==> src/rtl/bilinear_step_gen.sv <==
// rtl/bilinear_step_gen.sv - per-output-pixel source pair and phase generator for the bilinear scaler
module bilinear_step_gen #(
   parameter int STEP   = 4096,
   parameter int IDX_W  = 12,
   localparam int FRAC_W = $clog2(STEP),
   localparam int DX_W   = $clog2(STEP / 4),
   localparam int ACC_W  = IDX_W + FRAC_W + 1
) (
   input  logic             clk,
   input  logic             rst,
   input  logic             start,
   input  logic [ACC_W-1:0] cfg_step,
   input  logic [IDX_W-1:0] cfg_src_w,
   input  logic [IDX_W-1:0] cfg_dst_w,
   output logic             busy,
   output logic             o_valid,
   input  logic             o_ready,
   output logic [IDX_W-1:0] o_x0,
   output logic [IDX_W-1:0] o_x1,
   output logic [DX_W-1:0]  o_dx,
   output logic             o_last,
   output logic             done
);

   localparam int P_W = ACC_W - FRAC_W;

   typedef enum logic [1:0] {
      IDLE = 2'd0,
      RUN  = 2'd1,
      FIN  = 2'd2
   } state_t;

   state_t           state, state_n;
   logic [ACC_W-1:0] acc, step_r;
   logic [IDX_W-1:0] cnt, src_w_r, dst_w_r;
   logic             hs;

   logic [ACC_W-1:0] sel_acc;
   logic [IDX_W-1:0] sel_src;
   logic [P_W-1:0]   p;
   logic [IDX_W-1:0] x0_n, x1_n, cnt_inc;
   logic [DX_W-1:0]  dx_n;
   logic             last_n;
   logic             unused_acc_lsb;

   assign hs             = o_valid & o_ready;
   assign cnt_inc        = cnt + IDX_W'(1);
   assign unused_acc_lsb = ^sel_acc[1:0];

   // State register; reset wins in every state and aborts a line silently
   always_ff @(posedge clk) begin
      if (rst) state <= IDLE;
      else     state <= state_n;
   end

   // Next-state: start begins a line (empty lines go straight to FIN), last handshake ends it
   always_comb begin
      state_n = state;
      case (state)
         IDLE: if (start) state_n = (cfg_dst_w != '0) ? RUN : FIN;
         RUN:  if (hs && (cnt == dst_w_r - IDX_W'(1))) state_n = FIN;
         FIN:  state_n = IDLE;
         default: state_n = IDLE;
      endcase
   end

   // Descriptor for the position about to be loaded: 0 at line start, acc+step on a handshake
   always_comb begin
      sel_acc = acc + step_r;
      sel_src = src_w_r;
      last_n  = (cnt_inc == dst_w_r - IDX_W'(1));
      if (state == IDLE) begin
         sel_acc = '0;
         sel_src = cfg_src_w;
         last_n  = (cfg_dst_w == IDX_W'(1));
      end
      p    = sel_acc[ACC_W-1:FRAC_W];
      x0_n = sel_src - IDX_W'(1);
      x1_n = sel_src - IDX_W'(1);
      dx_n = '0;
      // interior: p+1 < src_w; otherwise clamp to the right edge with zero phase
      if (({1'b0, p} + (P_W+1)'(1)) < {2'b00, sel_src}) begin
         x0_n = p[IDX_W-1:0];
         x1_n = p[IDX_W-1:0] + IDX_W'(1);
         dx_n = sel_acc[FRAC_W-1:2];
      end
   end

   // Registered outputs and line datapath; descriptor only changes on start or handshake
   always_ff @(posedge clk) begin
      if (rst) begin
         busy    <= 1'b0;
         done    <= 1'b0;
         o_valid <= 1'b0;
         o_last  <= 1'b0;
         o_x0    <= '0;
         o_x1    <= '0;
         o_dx    <= '0;
         acc     <= '0;
         cnt     <= '0;
         step_r  <= '0;
         src_w_r <= '0;
         dst_w_r <= '0;
      end else begin
         busy    <= (state_n != IDLE);
         done    <= (state_n == FIN);
         o_valid <= (state_n == RUN);
         if (state == IDLE && start) begin
            step_r  <= cfg_step;
            src_w_r <= cfg_src_w;
            dst_w_r <= cfg_dst_w;
            acc     <= '0;
            cnt     <= '0;
            o_x0    <= x0_n;
            o_x1    <= x1_n;
            o_dx    <= dx_n;
            o_last  <= last_n;
         end else if (state == RUN && hs) begin
            acc     <= sel_acc;
            cnt     <= cnt_inc;
            o_x0    <= x0_n;
            o_x1    <= x1_n;
            o_dx    <= dx_n;
            o_last  <= last_n && (state_n == RUN);
         end
      end
   end

endmodule

==> config.mk <==
export PLATFORM = ihp-sg13g2
export DESIGN_NAME = bilinear_step_gen
export DESIGN_NICKNAME = d
export VERILOG_FILES = /design/src/rtl/bilinear_step_gen.sv
export SDC_FILE = /design/constraint.sdc
export NUM_CORES = 1
export LEC_CHECK = 0
export BUFFER_PORTS_ARGS = -buffer_cell sg13g2_buf_2
export CORE_UTILIZATION = 45
export CTS_CLUSTER_DIAMETER = 30
export DETAILED_ROUTE_END_ITERATION = 10
export PLACE_DENSITY = 0.67
export SLEW_MARGIN = 5
export SYNTH_ARGS = -nofsm -noshare
export SYNTH_HDL_FRONTEND = slang
export SYNTH_SLANG_ARGS = --single-unit
==> constraint.sdc <==
create_clock -name clk -period 3.9 [get_ports clk]
set_input_delay 0.39 -clock clk [delete_from_list [all_inputs] [get_ports clk]]
set_output_delay 0.39 -clock clk [all_outputs]
set_load 0.02 [all_outputs]
==> ihp-sg13g2_excerpts/config.mk <==
# Some lines of ihp-sg13g2/config.mk
# A value set with ?= is a default, which the design's own settings replace.
export DONT_USE_CELLS += \
sg13g2_lgcp_1 \
sg13g2_sighold \
sg13g2_slgcp_1 \
sg13g2_dfrbp_2
export MIN_ROUTING_LAYER    ?= Metal2
export MAX_ROUTING_LAYER    ?= Metal5
==> ihp-sg13g2_excerpts/tech.lef <==
# Some lines of ihp-sg13g2/lef/sg13g2_tech.lef
LAYER Metal2
  TYPE ROUTING ;
  DIRECTION VERTICAL ;
  PITCH 0.48 ;
  WIDTH 0.20 ;
END Metal2
LAYER Metal3
  TYPE ROUTING ;
  DIRECTION HORIZONTAL ;
  PITCH 0.42 ;
  WIDTH 0.20 ;
END Metal3
LAYER Metal4
  TYPE ROUTING ;
  DIRECTION VERTICAL ;
  PITCH 0.48 ;
  WIDTH 0.20 ;
END Metal4
LAYER Metal5
  TYPE ROUTING ;
  DIRECTION HORIZONTAL ;
  PITCH 0.42 ;
  WIDTH 0.20 ;
END Metal5
# Some lines of ihp-sg13g2/lef/sg13g2_stdcell.lef
SITE CoreSite
  CLASS CORE ;
  SIZE 0.48 BY 3.78 ;
END CoreSite
==> ihp-sg13g2_excerpts/setRC.tcl <==
# Some lines of ihp-sg13g2/setRC.tcl
# Resistance in kohm and capacitance in pF, per um of wire. Final timing uses extracted values instead.
set_layer_rc -layer Metal2 -resistance 2.53519E-03 -capacitance 1.69121E-04
set_layer_rc -layer Metal3 -resistance 1.54329E-03 -capacitance 1.82832E-04
set_layer_rc -layer Metal4 -resistance 6.31424E-04 -capacitance 1.66454E-04
set_layer_rc -layer Metal5 -resistance 6.84051E-04 -capacitance 8.57431E-05
set_wire_rc -signal -resistance 2.07259E-03 -capacitance 1.73072E-04
set_wire_rc -clock -resistance 2.48603E-03 -capacitance 1.44812E-04
==> ihp-sg13g2_excerpts/cells.lib <==
/* An excerpt, not the whole library; the values are those that the flow read. Cells: for some kinds
   of gate, the type with the most instances after synthesis. Some cells of the worst setup path
   after synthesis are included. Delay tables are given for some arcs of that path. Further tables
   are examples, with their first few index points only. Everything else is left out. */
/* ihp-sg13g2/lib/sg13g2_stdcell_typ_1p20V_25C.lib */
library (sg13g2_stdcell_typ_1p20V_25C) {
  delay_model : table_lookup;
  capacitive_load_unit (1,pf);
  leakage_power_unit : "1pW";
  time_unit : "1ns";
  voltage_unit : "1V";
  nom_temperature : 25;
  nom_voltage : 1.2;
  operating_conditions (sg13g2_stdcell_typ_1p20V_25C) {
    process : 1;
    temperature : 25;
    voltage : 1.2;
  }
  lu_table_template (TIMING_DELAY_7x7ds1) {
    variable_1 : input_net_transition;
    variable_2 : total_output_net_capacitance;
  }
  power_lut_template (passive_POWER_7x1ds1) {
    variable_1 : input_transition_time;
  }
  cell (sg13g2_a21oi_1) {
    area : 9.072;
    cell_leakage_power : 114.477;
    pin (Y) {
      direction : "output";
      function : "!((A1*A2)+B1)";
      max_capacitance : 0.3;
    }
    pin (A1) {
      direction : "input";
      capacitance : 0.00301392;
      rise_capacitance : 0.00298592;
      fall_capacitance : 0.00304192;
    }
    pin (A2) {
      direction : "input";
      capacitance : 0.00304949;
      rise_capacitance : 0.00309582;
      fall_capacitance : 0.00300316;
    }
    pin (B1) {
      direction : "input";
      capacitance : 0.00287829;
      rise_capacitance : 0.0029488;
      fall_capacitance : 0.00280779;
    }
  }
  cell (sg13g2_buf_8) {
    area : 23.5872;
    pin (X) {
      direction : "output";
      function : "A";
      max_capacitance : 2.4;
      timing () {
        related_pin : "A";
        timing_sense : positive_unate;
        timing_type : combinational;
        cell_rise (TIMING_DELAY_7x7ds1) {
          index_1 ("0.0186, 0.0966, 0.174, 0.3294, 0.6408, 1.263, 2.5074");
          index_2 ("0.001, 0.1872, 0.312, 0.5184, 0.864, 1.44, 2.4");
          values ( \
            "0.0558704, 0.128711, 0.172578, 0.244419, 0.365035, 0.565099, 0.898737", \
            "0.0936785, 0.167695, 0.211413, 0.283443, 0.403843, 0.604508, 0.938082", \
            "0.118276, 0.194256, 0.23788, 0.309986, 0.430223, 0.630608, 0.964049", \
            "0.153844, 0.234287, 0.277558, 0.348997, 0.468887, 0.668695, 1.00243", \
            "0.202884, 0.292883, 0.335451, 0.406911, 0.526009, 0.725633, 1.05896", \
            "0.269509, 0.377137, 0.419155, 0.489546, 0.608051, 0.806617, 1.13888", \
            "0.359444, 0.487487, 0.536873, 0.606497, 0.725066, 0.923544, 1.25452" \
          );
        }
      }
    }
    pin (A) {
      direction : "input";
      capacitance : 0.00856578;
      rise_capacitance : 0.00870885;
      fall_capacitance : 0.00842272;
    }
  }
  cell (sg13g2_dfrbpq_1) {
    area : 48.9888;
    cell_leakage_power : 510.516;
    pin (Q) {
      direction : "output";
      function : "IQ";
      max_capacitance : 0.3;
      timing () {
        related_pin : "CLK";
        timing_sense : non_unate;
        timing_type : rising_edge;
        cell_rise (TIMING_DELAY_7x7ds1) {
          index_1 ("0.0186, 0.0966, 0.174, 0.3294, 0.6408, 1.263, 2.5074");
          index_2 ("0.001, 0.0234, 0.039, 0.0648, 0.108, 0.18, 0.3");
          values ( \
            "0.156312, 0.221556, 0.264872, 0.336742, 0.456284, 0.655461, 0.98727", \
            "0.193883, 0.259702, 0.303134, 0.374646, 0.494267, 0.693571, 1.02603", \
            "0.219552, 0.28525, 0.328671, 0.400172, 0.519756, 0.718981, 1.05283", \
            "0.258003, 0.323679, 0.367198, 0.438686, 0.558207, 0.75734, 1.0894", \
            "0.313349, 0.378983, 0.422406, 0.494019, 0.613563, 0.812697, 1.14462", \
            "0.389671, 0.455303, 0.498808, 0.570266, 0.689911, 0.889149, 1.22102", \
            "0.492522, 0.55849, 0.601935, 0.673454, 0.793027, 0.992345, 1.32417" \
          );
        }
      }
    }
    pin (CLK) {
      direction : "input";
      capacitance : 0.00276968;
      rise_capacitance : 0.00296935;
      fall_capacitance : 0.00253673;
      internal_power () {
        rise_power (passive_POWER_7x1ds1) {
          index_1 ("0.0186, 0.0966");
          values ( \
            "0.0110468, 0.0106605" \
          );
        }
      }
    }
    pin (D) {
      direction : "input";
      capacitance : 0.00141962;
      rise_capacitance : 0.00140953;
      fall_capacitance : 0.00142972;
    }
    pin (RESET_B) {
      direction : "input";
      capacitance : 0.00508666;
      rise_capacitance : 0.00509659;
      fall_capacitance : 0.00507838;
    }
    ff (IQ,IQN) {
      clear : "RESET_B'";
      clocked_on : "CLK";
      next_state : "D";
    }
  }
  cell (sg13g2_nand2_1) {
    area : 7.2576;
    cell_leakage_power : 81.2456;
    pin (Y) {
      direction : "output";
      function : "!(A*B)";
      max_capacitance : 0.3;
    }
    pin (A) {
      direction : "input";
      capacitance : 0.00288593;
      rise_capacitance : 0.00292764;
      fall_capacitance : 0.00284422;
    }
    pin (B) {
      direction : "input";
      capacitance : 0.00297812;
      rise_capacitance : 0.00309603;
      fall_capacitance : 0.0028602;
    }
  }
  cell (sg13g2_nand4_1) {
    area : 10.8864;
    pin (Y) {
      direction : "output";
      function : "!(A*B*C*D)";
      max_capacitance : 0.3;
      timing () {
        related_pin : "A";
        timing_sense : negative_unate;
        timing_type : combinational;
        cell_fall (TIMING_DELAY_7x7ds1) {
          index_1 ("0.0186, 0.0966, 0.174, 0.3294, 0.6408, 1.263, 2.5074");
          index_2 ("0.001, 0.0234, 0.039, 0.0648, 0.108, 0.18, 0.3");
          values ( \
            "0.0571422, 0.23621, 0.358715, 0.560983, 0.899797, 1.46363, 2.40448", \
            "0.0832838, 0.269501, 0.392465, 0.595222, 0.934148, 1.49842, 2.43911", \
            "0.101703, 0.302745, 0.426483, 0.629321, 0.968394, 1.53301, 2.47339", \
            "0.128065, 0.362824, 0.492718, 0.69756, 1.03638, 1.60097, 2.54196", \
            "0.166688, 0.458366, 0.607765, 0.829731, 1.17673, 1.74079, 2.68016", \
            "0.222943, 0.598115, 0.783269, 1.04512, 1.43144, 2.02012, 2.9652", \
            "0.306275, 0.798252, 1.03454, 1.36326, 1.83016, 2.50546, 3.51282" \
          );
        }
      }
    }
    pin (A) {
      direction : "input";
      capacitance : 0.00287103;
      rise_capacitance : 0.00290247;
      fall_capacitance : 0.00283958;
    }
    pin (B) {
      direction : "input";
      capacitance : 0.00301034;
      rise_capacitance : 0.00310698;
      fall_capacitance : 0.00291369;
    }
    pin (C) {
      direction : "input";
      capacitance : 0.00302907;
      rise_capacitance : 0.00313842;
      fall_capacitance : 0.00291972;
    }
    pin (D) {
      direction : "input";
      capacitance : 0.00299934;
      rise_capacitance : 0.00312127;
      fall_capacitance : 0.00287742;
    }
  }
}
# Cells and area after synthesis, for the excerpt's cell types
# synth_cells_by_type
lib_cell,count,total_area_um2
nand2_1,179,1299.1
dfrbpq_1,124,6074.6
a21oi_1,114,1034.2
nand4_1,27,293.9
buf_8,8,188.7
other types (30),782,7970.0
total,1234,16860.5

# Cell delays on the worst setup path before layout
# Ideal clock, no wire load.
# synth_path_start
path_kind,register to register
launch_clock_arrival_ns,0.0000
# synth_arcs
lib_cell,arc,edges,input_slew_ns,fanout,load_pF,arc_delay_ns
dfrbpq_1,CLK to Q,rise to rise,0.0000,1,0.0087,0.1698
buf_8,A to X,rise to rise,0.0467,8,0.0255,0.0791
xor2_1,B to X,rise to rise,0.0274,4,0.0145,0.1558
and3_1,C to X,rise to rise,0.1466,2,0.0061,0.1628
nand4_1,A to Y,rise to fall,0.0452,4,0.0111,0.1480
and2_1,B to X,fall to fall,0.1620,1,0.0036,0.1239
buf_4,A to X,fall to fall,0.0270,4,0.0140,0.0755
a221oi_1,B1 to Y,fall to rise,0.0262,3,0.0153,0.2262
mux2_2,S to X,rise to rise,0.2575,4,0.0119,0.1932
and3_1,A to X,rise to rise,0.0476,2,0.0062,0.1194
nand4_1,D to Y,rise to fall,0.0462,1,0.0026,0.1047
buf_2,A to X,fall to fall,0.0795,5,0.0197,0.1149
nor4_2,C to Y,fall to rise,0.0443,6,0.0176,0.1995
nand4_1,D to Y,rise to fall,0.2098,1,0.0029,0.1484
nand3b_1,B to Y,fall to rise,0.0816,1,0.0026,0.0570
and4_1,D to X,rise to rise,0.0417,2,0.0057,0.1653
nand4_1,D to Y,rise to fall,0.0508,1,0.0036,0.1140
buf_4,A to X,fall to fall,0.0800,7,0.0291,0.1116
buf_8,A to X,fall to fall,0.0386,10,0.0297,0.0827
a221oi_1,B1 to Y,fall to rise,0.0273,1,0.0058,0.1410
nor3_2,B to Y,rise to fall,0.1422,1,0.0014,0.0627
# synth_capture
arrival_ns,2.7556
required_time_ns,3.7736
setup_slack_ns,1.0180

==> results by group <==
Routing
  – Total wire length: 36,400 µm
  – Vias per cell: 6.09
  – Post-route ant nets: 0
  – Metal2 WL: 18,500 µm
  – Routed vias: a little under 9k
  – DR pass1 iterations: 7
  – Metal4 routed WL: 1100 µm
  – WL Metal3: 16,800 µm
  – Avg WL per Cell: 25.1 µm
  – Starting DRC count in detailed routing: 545
  – DRC viols: 0
  – Uppermost layer routed: Metal5

Setup path
  – Crit path capture type: register
  – Critical Path AT: 3.86 ns
  – Req. time, crit path: 4.14 ns
  – Max incr delay on CP: between 0.3 and 0.4 ns
  – CP max-delay cell: a221oi_1
  – Critical path class: reg2reg
  – CP Max Fanout: 8
  – Crit path top cell by count: and2_1
  – WP buf/inv: 1
  – CP Launch Type: register
  – Worst path cell trace: xor2_1 > and3_1 > nand4_1 > and2_1 > a221oi_1 > mux2_2 > and3_1 > nand4_1 > nor4_2 > and2_1 > a221oi_1 > a21o_1 > and2_1 > buf_1 > nor4_1 > nor3_1
  – Top Family by Delay on Critical Path: simple AND/OR/NAND/NOR gates

Logic synthesis
  – Mux cell area share after synthesis: 0.0216
  – Xor and xnor area share after synthesis: 0.0792
  – Synthesized area: 16,900 µm²
  – Yosys cell types: 35
  – Area leader, netlist: dfrbpq_1
  – Synth warn: 1
  – Register bit total from synthesis: 124
  – Avg Cell Area, Syn: 13.7 µm²
  – Largest family of logic cells by synthesized area: simple AND/OR/NAND/NOR gates
  – Top cells by area, synth: dfrbpq_1 (36%), nand2_1 (7.7%), a21oi_1 (6.1%)
  – Sequential-to-total area share from yosys stat: 0.360
  – Post-Syn Instances: 1,234
  – Simple-Gate Fraction of Synth Area: 0.305
  – Post-synth top area share: 0.360
  – Compound-gate portion of the synthesized area: 0.161

Power and ir drop
  – Switch Pwr: 806 µW
  – Seq pwr share: 0.461
  – Peak supply drop: between 0.007 and 0.008 V
  – P_leak: between 1000 and 1500 nW
  – Clock power frac: 0.432
  – Pwr Density: 203 nW/µm²
  – Int Power: between 3 and 4 mW
  – Net switching fraction of the power: 0.203
  – Combinational share of power: 0.107

Clock network
  – Clk Tree Root Cell: buf_8
  – Num Clock Sinks: roughly 120
  – PostCTS Resize Cnt: 0
  – Later-pin clock latency in the skew report: 0.37 ns
  – CTS H-tree lvls: 5
  – TritonCTS clock tree: built
  – Clock buffer depth: 3
  – Worst-path clk slew: 0.02 ns
  – Num CTS Buffers: 49

STA
  – Fmax: around 0.28 GHz
  – Final Skew: 0.00721 ns
  – Worst-margin pin slew: around 0.47 ns
  – Max-slew headroom: 0.811
  – Final period util: 0.930
  – Hold Fails Final Rpt: 0
  – RSZ-0062 raised after global routing: false
  – Slew Viols, Final: 0
  – Min cycle time layout: around 3.6 ns
  – Final setup viols: 0
  – Max-fanout violation count: 1
  – TNS Setup: 0 ns

Global routing
  – Vias in the first global route: 8,986
  – GR Util All Layers: 0.0936
  – Overflow after GRT: 0
  – Largest net degree at the start of global routing: 17
  – Initial antenna violation count: 0
  – First-pass GRT wire length: 57,800 µm

Floorplanning
  – Die W: 229 µm
  – Initial core utilization: 0.462
  – Core ar.: 36,500 µm²
  – I/O pins: 91
  – Die height: 229 µm
  – N_taps: 0
  – Die Footprint: roughly 52,000 µm²
  – # rows: 50

Placement
  – GPL Wtd Cong: 0.486
  – Dpl hpwl: 29,100 µm
  – Placed cells: 1,394
  – I/O Buffers: 90

Job
  – Max-cap violations: 0

Status
  – Failing checks: fanout limit
  – Outcome: finished with violations

Min path
  – Worst Hold Class: in2reg

Cells and area
  – Final nets: around 1.5k
  – Reg area: 6070 µm²
  – Share of cells above drive strength 1: 0.106
  – Fill cell count: roughly 2.1k
  – Final Non-Filler Cells: 1,449
  – Ant diodes: 0
  – Area of the multi-input gates: about 9600 µm²
  – Syn-to-layout area delta: 16.0%
layout make-up:
cell class                      instances  share of cell area
Clock buffer                           49              0.0769
Clock inverter                          4             0.00111
Inverter                               14             0.00390
Multi-Input combinational cell        962               0.489
Sequential cell                       124               0.311
Tie cell                              124              0.0460
Timing Repair Buffer                  172              0.0724
cells in the final DEF (no fill, tap or decap):
| cell type | n |
|---|---|
| a21o_1 | 23 |
| a21oi_1 | 114 |
| mux2_1 | 19 |
| o21ai_1 | 84 |
| or2_1 | 28 |
| nor3_2 | 4 |
| nand2_2 | 1 |
| buf_8 | 33 |
| nor2b_1 | 23 |
| tiehi | 124 |
| nor4_2 | 6 |
| inv_1 | 18 |
| a221oi_1 | 30 |
| a22oi_1 | 18 |
| or3_1 | 13 |
| xor2_1 | 31 |
| buf_1 | 80 |
| and2_1 | 25 |
| nand3_1 | 34 |
| nor3_1 | 62 |
| nand2b_1 | 18 |
| nor2_2 | 1 |
| and3_1 | 15 |
| nand2_1 | 179 |
| nand4_1 | 27 |
| nand3b_1 | 5 |
| buf_16 | 16 |
| and4_1 | 11 |
| xnor2_1 | 61 |
| buf_2 | 92 |
| or4_1 | 6 |
| nor2_1 | 108 |
| mux2_2 | 1 |
| dfrbpq_1 | 124 |
| nor4_1 | 15 |
layer usage:
layer / up-vias / global-route usage
Metal5: - / 0
Metal4: 4 / 0.000670
Metal1: 4637 / -
Metal3: 204 / 0.158
Metal2: 3977 / 0.221
metrics by stage:
stage / power (mW) / instance area, µm² / util / hold WS [ns] / worst slack [ns]
floorplan: 2.15 / 17800 / - / 0.277 / 1.02
global placement: 2.26 / 18000 / 0.494 / 0.285 / 0.440
detailed placement: 2.26 / 18000 / 0.494 / 0.290 / 0.306
CTS: 3.98 / 19500 / 0.536 / 0.119 / 0.293
global route: 4.11 / 19600 / 0.536 / 0.115 / 0.0591
finish: 3.97 / 19600 / 0.536 / 0.145 / 0.272
timing repair:
item / 4_1_cts / 5_1_grt
hold buffers: 0 / 0
endpoints found under the setup margin: 0 / 4
setup buffers: 0 / 2
worst paths after layout:
path,from,endpoint,slack [ns],cells after the start
worst max-delay path,step_r[5],o_x1[1],0.27,16
worst min-delay path,rst,step_r[4],0.14,2
worst max register to register,step_r[5],o_x1[1],0.27,16
worst min register to register,o_dx[0],o_dx[0],0.29,2
flip-flops by register name, indices dropped and copies added, names as in the netlist:
name     cells
acc         25
busy         1
cnt         12
dst_w_r     12
o_dx        10
o_last       1
o_x0        12
o_x1        12
src_w_r     12
state        2
step_r      25
cell families (layout without fill, tap and decap cells):
kind of cell              Yosys count  after routing
muxes                              20             20
and+or+nand+nor                   581            581
xor gates and xnor gates           92             92
other                               1            124
DFF                               124            124
AOI/OAI and AO/OA                 269            269
buffers and inverters             147            239
power groups by stage:
stage,clock (mW),sequential (mW),combinational (mW)
detailed placement,0,1.85,0.417
global placement,0,1.84,0.413
floorplan,0,1.84,0.314
finish,1.72,1.83,0.423
CTS,1.73,1.83,0.419
global route,1.81,1.84,0.470
synthesized netlist by cell type:
master and instances:
nor2b_1 23, mux2_2 1, buf_4 3, nand2_2 1
or3_1 13, a21o_1 23, nor2_2 1, nand4_1 27
xnor2_1 61, or2_1 28, and4_1 11, mux2_1 19
buf_2 10, xor2_1 31, nor2_1 108, a21oi_1 114
a22oi_1 18, nor3_1 62, dfrbpq_1 124, inv_1 14
nor3_2 4, nor4_1 15, and3_1 15, nor4_2 6
o21ai_1 84, buf_8 8, a221oi_1 30, nand2_1 179
or4_1 6, nand3_1 34, tiehi 1, nand3b_1 5
buf_1 112, and2_1 25, nand2b_1 18
(Power assumes the default switching activity.)
